==> src/rtl/snapshot_pkg.sv <==
// Shared definitions for the BRAM snapshot writer: FSM state encoding and
// the effective-length rule (zero or oversize length selects the full depth).
package snapshot_pkg;

  typedef enum logic [1:0] {
    IDLE      = 2'd0,
    WAIT_TRIG = 2'd1,
    CAPTURE   = 2'd2,
    DONE      = 2'd3
  } snap_state_t;

  // Zero or a length beyond the buffer depth means "capture the whole buffer".
  function automatic int unsigned eff_len(input int unsigned len, input int unsigned aw);
    int unsigned depth;
    depth = 32'd1 << aw;
    if (len == 0 || len > depth) return depth;
    return len;
  endfunction

endpackage

==> src/rtl/bram_snapshot_writer.sv <==
// Captures a bounded snapshot of the correlator stream into BRAM port B.
// Arm/length control with busy/done status; single clock domain (axi_clock).
// Optional macro SNAPSHOT_TRIGGER_EN adds a trig input and a WAIT_TRIG state
// that holds off the capture until the first cycle with trig=1.
module bram_snapshot_writer
  import snapshot_pkg::*;
#(
  parameter int DATA_WIDTH = 32,
  parameter int ADDR_WIDTH = 10
) (
  input  logic                  axi_clock,
  input  logic                  rst,
  input  logic [DATA_WIDTH-1:0] din,
  input  logic                  din_valid,
  input  logic                  arm,
  input  logic [ADDR_WIDTH:0]   length,
`ifdef SNAPSHOT_TRIGGER_EN
  input  logic                  trig,
`endif
  output logic                  busy,
  output logic                  done,
  output logic [ADDR_WIDTH:0]   wr_count,
  output logic [ADDR_WIDTH-1:0] bram_addr,
  output logic [DATA_WIDTH-1:0] bram_din,
  output logic                  bram_en,
  output logic                  bram_we
);

  localparam int CW = ADDR_WIDTH + 1;

  snap_state_t           r_state;
  snap_state_t           w_state_nxt;
  logic [ADDR_WIDTH:0]   r_count;
  logic [ADDR_WIDTH:0]   r_len;
  logic [ADDR_WIDTH-1:0] r_bram_addr;
  logic [DATA_WIDTH-1:0] r_bram_din;
  logic                  r_bram_we;
  logic                  w_write;
  logic                  w_arm_ok;
  logic [ADDR_WIDTH:0]   w_count_inc;
  logic [ADDR_WIDTH:0]   w_len_eff;

  assign w_count_inc = r_count + CW'(1);
  assign w_len_eff   = CW'(eff_len(32'(length), ADDR_WIDTH));

  // State register.
  always_ff @(posedge axi_clock) begin
    if (rst) r_state <= IDLE;
    else     r_state <= w_state_nxt;
  end

  // Next-state logic: decides when to accept arm and when a sample is written.
  always_comb begin
    w_state_nxt = r_state;
    w_write     = 1'b0;
    w_arm_ok    = 1'b0;
    case (r_state)
      IDLE, DONE: begin
        if (arm) begin
          w_arm_ok = 1'b1;
`ifdef SNAPSHOT_TRIGGER_EN
          w_state_nxt = WAIT_TRIG;
`else
          w_state_nxt = CAPTURE;
`endif
        end
      end
      WAIT_TRIG: begin
`ifdef SNAPSHOT_TRIGGER_EN
        // The trigger cycle's own sample is the first word of the snapshot.
        if (trig) begin
          w_state_nxt = CAPTURE;
          if (din_valid) begin
            w_write = 1'b1;
            if (w_count_inc == r_len) w_state_nxt = DONE;
          end
        end
`else
        w_state_nxt = IDLE;
`endif
      end
      CAPTURE: begin
        if (din_valid) begin
          w_write = 1'b1;
          if (w_count_inc == r_len) w_state_nxt = DONE;
        end
      end
      default: w_state_nxt = IDLE;
    endcase
  end

  // Counter, latched length and registered BRAM port-B outputs.
  always_ff @(posedge axi_clock) begin
    if (rst) begin
      r_count     <= '0;
      r_len       <= '0;
      r_bram_addr <= '0;
      r_bram_din  <= '0;
      r_bram_we   <= 1'b0;
    end else begin
      r_bram_we <= w_write;
      if (w_arm_ok) begin
        r_count <= '0;
        r_len   <= w_len_eff;
      end else if (w_write) begin
        r_count     <= w_count_inc;
        r_bram_addr <= r_count[ADDR_WIDTH-1:0];
        r_bram_din  <= din;
      end
    end
  end

  assign busy      = (r_state == CAPTURE) || (r_state == WAIT_TRIG);
  assign done      = (r_state == DONE);
  assign wr_count  = r_count;
  assign bram_addr = r_bram_addr;
  assign bram_din  = r_bram_din;
  assign bram_en   = r_bram_we;
  assign bram_we   = r_bram_we;

endmodule
==> config.mk <==
export PLATFORM = asap7
export DESIGN_NAME = bram_snapshot_writer
export DESIGN_NICKNAME = d
export VERILOG_FILES = /design/src/rtl/snapshot_pkg.sv /design/src/rtl/bram_snapshot_writer.sv
export SDC_FILE = /design/constraint.sdc
export NUM_CORES = 1
export LEC_CHECK = 0
export BUFFER_PORTS_ARGS = -buffer_cell BUFx4_ASAP7_75t_R
export CORE_AREA = 0.5 0.5 9.9 10.1
export CORNER = BC
export DETAILED_ROUTE_END_ITERATION = 16
export DIE_AREA = 0 0 10.4 10.6
export GPL_TIMING_DRIVEN = 0
export PLACE_DENSITY = 0.81
export SYNTH_ARGS = -nofsm -noshare
export SYNTH_HDL_FRONTEND = slang
export SYNTH_SLANG_ARGS = --single-unit
==> constraint.sdc <==
# times in ps, capacitances in fF
create_clock -name axi_clock -period 230 [get_ports axi_clock]
set_input_delay 11.5 -clock axi_clock [delete_from_list [all_inputs] [get_ports axi_clock]]
set_output_delay 11.5 -clock axi_clock [all_outputs]
set_load 0.5 [all_outputs]
==> results.yml <==
die:
  die_y_um: 10.60
  die_w_um: 10.40
  io_pins: 104
  die_area_um2: 110.2
  start_util_pct: 51.73
  rows: 35
  core_area_um2: 88.28
placement:
  place_area_um2: 58.22
  detailedPlace.worstSlack_ps: 29.71
  portBuffers: 103
  dp.cells: 527
  place.gp.congestion: 0.5168
  hpwlAfterDp_um: 687
timing:
  period_share_pct: 86.73
  fin_worst_skew_ps: 3.716
  relSlewSlack_pct: 84.31
  hold_viol_final: 0
  rsz0062_at_grt: "false"
  min_period_ps: 199.5
  setup_viol: 0
  worstMarginPinSlew_ps: 50.21
  tns_ps: 0
  whs_ps: 3.832
  max_freq_ghz: 5.013
  setup_slack_ps: 30.52
  slew_viol_final: 0
logic_synthesis:
  ys_warn_count: 1
  syn_inst: 354
  synth_nets: 401
  postSynthAreaPerCell_um2: 0.1290
  synth_seq_cells: 67
  synth_seq_area_share_pct: 42.78
  yosys.cell_types.count: 33
  async_flop_share_pct: 0
  syn-cell-area_um2: 45.67
  synth_flop_cell: "DFFHQNx1"
routing:
  wirelength_m2_um: 322
  drtIter0Drc: 72
  m4WireLength_um: 71
  drt-wirelength-per-cell_um: 1.596
  via_per_inst: 6.462
  firstDrtPassIters: 3
  vias: 3651
  ant_nets: 0
  drt_wl_total_um: 902
  drc: 0
  route.m3.wl_um: 457
power:
  netSwitchingPower_mw: 0.2347
  ir_drop_mv: 5.728
  seqPwrFrac_pct: 49.1
  p_leak_nw: 41.78
  swShare_pct: 24.35
  fin_total_pwr_mw: 0.9641
  p_per_area_mw_per_mm2: 15680
  combPwrFrac_pct: 18.0
  clkPwrFrac_pct: 32.9
  internal_power_mw: 0.7293
clock_tree:
  root_buffer: "BUFx2"
  htree_levels: 3
  post_cts.repair.setup_buffers: 0
  cts_buffers: 9
  clkSinkCount: 67
  clock_latency_ps: 46
  tritoncts: "done"
  cts_buffer_depth: 2
  clkSlewWorstSetupHoldPaths_ps: 24
cells_and_area:
  areaGrowthSynthToFinish_pct: 34.67
  layout.nets: 537
  final_util_pct: 69.66
  fillers: 473
  drive_gt1_share_pct: 51.11
  finalNonFillerCells: 565
  multi_input_area_um2: 20.92
  mostFrequentLayoutCells: "BUFx4 (103), INVx1 (67), DFFHQNx1 (67)"
  postLayoutCellArea_um2: 61.50
  regArea_um2: 19.54
  layout_commonest_cell: "BUFx4"
  diodes: 0
run_status:
  status: "complete, no violations"
grt:
  grt_pass1_wl_mm: 1.477
  grt_max_degree: 12
  grtUsageTotal_pct: 10.37
  grt_pass1_vias: 3525
  grt_overflow: 0
worst_setup_path:
  endpoint_kind: "primary output"
  critPathLaunchType: "flip-flop"
  crit_fanout: 10
  critPathKind: "reg -> out"
  crit_arrival_ps: 188
  cp_data_required_time_ps: 219
min_path:
  hold_class: "in -> reg"
flow_run:
  maxCapViolCount: 0
area by class of cell:
cell class,count,area share [%]
clock buffers,14,2.442
well taps,70,3.319
flip-flops and latches,67,31.77
plain buffers,28,3.698
clock inverters,2,0.2845
multi-input cells,192,34.02
inverters,67,4.765
repair buffers,125,19.70
worst paths after layout:
check	slack, ps	startpoint	cells past startpoint	to
worst min-delay path	4	rst	4	bram_addr[0]
worst max-delay path	31	r_state[1]	4	done
worst min register to register	49	bram_addr[0]	2	bram_addr[0]
worst max register to register	31	wr_count[4]	6	wr_count[9]
worst max-delay path, cell delays in order, from the launching register on:
cell and delay, ps:
DFFHQNx1 50, BUFx2 28, BUFx2 29, NOR2x1 13, BUFx4 20
cells in the mapped netlist, drive strengths merged (6+ instances only):
| cell type | instances | area share, % |
|---|---|---|
| NAND2 | 7 | 1.3 |
| AND3 | 13 | 2.5 |
| AO32 | 8 | 2.0 |
| XNOR2 | 19 | 6.8 |
| NOR2 | 6 | 1.1 |
| OR4 | 8 | 1.8 |
| OR3 | 52 | 10 |
| AND2 | 9 | 1.9 |
| OA211 | 44 | 11 |
| DFFHQN | 67 | 43 |
| INV | 67 | 6.4 |
| BUF | 28 | 5.0 |
cells by family after synthesis:
| family | count (synthesis) | share of synthesized area [%] |
|---|---|---|
| AO/OA/AOI/OAI | 66 | 16.76 |
| flip-flops | 67 | 42.78 |
| AND/OR/NAND/NOR | 105 | 21.58 |
| buffers and inverters | 95 | 11.40 |
| XOR/XNOR | 21 | 7.471 |
power by group through the flow:
stage	combinational [mW]	sequential [mW]	clock [mW]
2_1_floorplan	0.0935	0.490	0
3_3_place_gp	0.164	0.490	0
3_5_place_dp	0.166	0.491	0
4_1_cts	0.174	0.473	0.320
5_1_grt	0.182	0.474	0.332
6_report	0.174	0.473	0.317
state kept, by name, indices dropped and copies added (netlist names):
name	cells
r_state	2
wr_count	11
r_len	11
bram_en	1
bram_addr	10
bram_din	32
metal layers:
metal / track usage [%] / share of wire (%) / vias to the layer above
M7: 0 / 0 / -
M5: 4.263 / 5.7 / 0
M4: 3.345 / 7.9 / 79
M6: 0 / 0 / 0
M3: 21.86 / 51 / 236
M2: 21.08 / 36 / 1879
M1: - / - / 1457
repair_timing:
item / in CTS / in global routing
hold buffers: 22 / 0
gates resized for setup: 0 / 0
endpoints found under the hold margin: 14 / 0
Power figures use the tool's default switching activity.
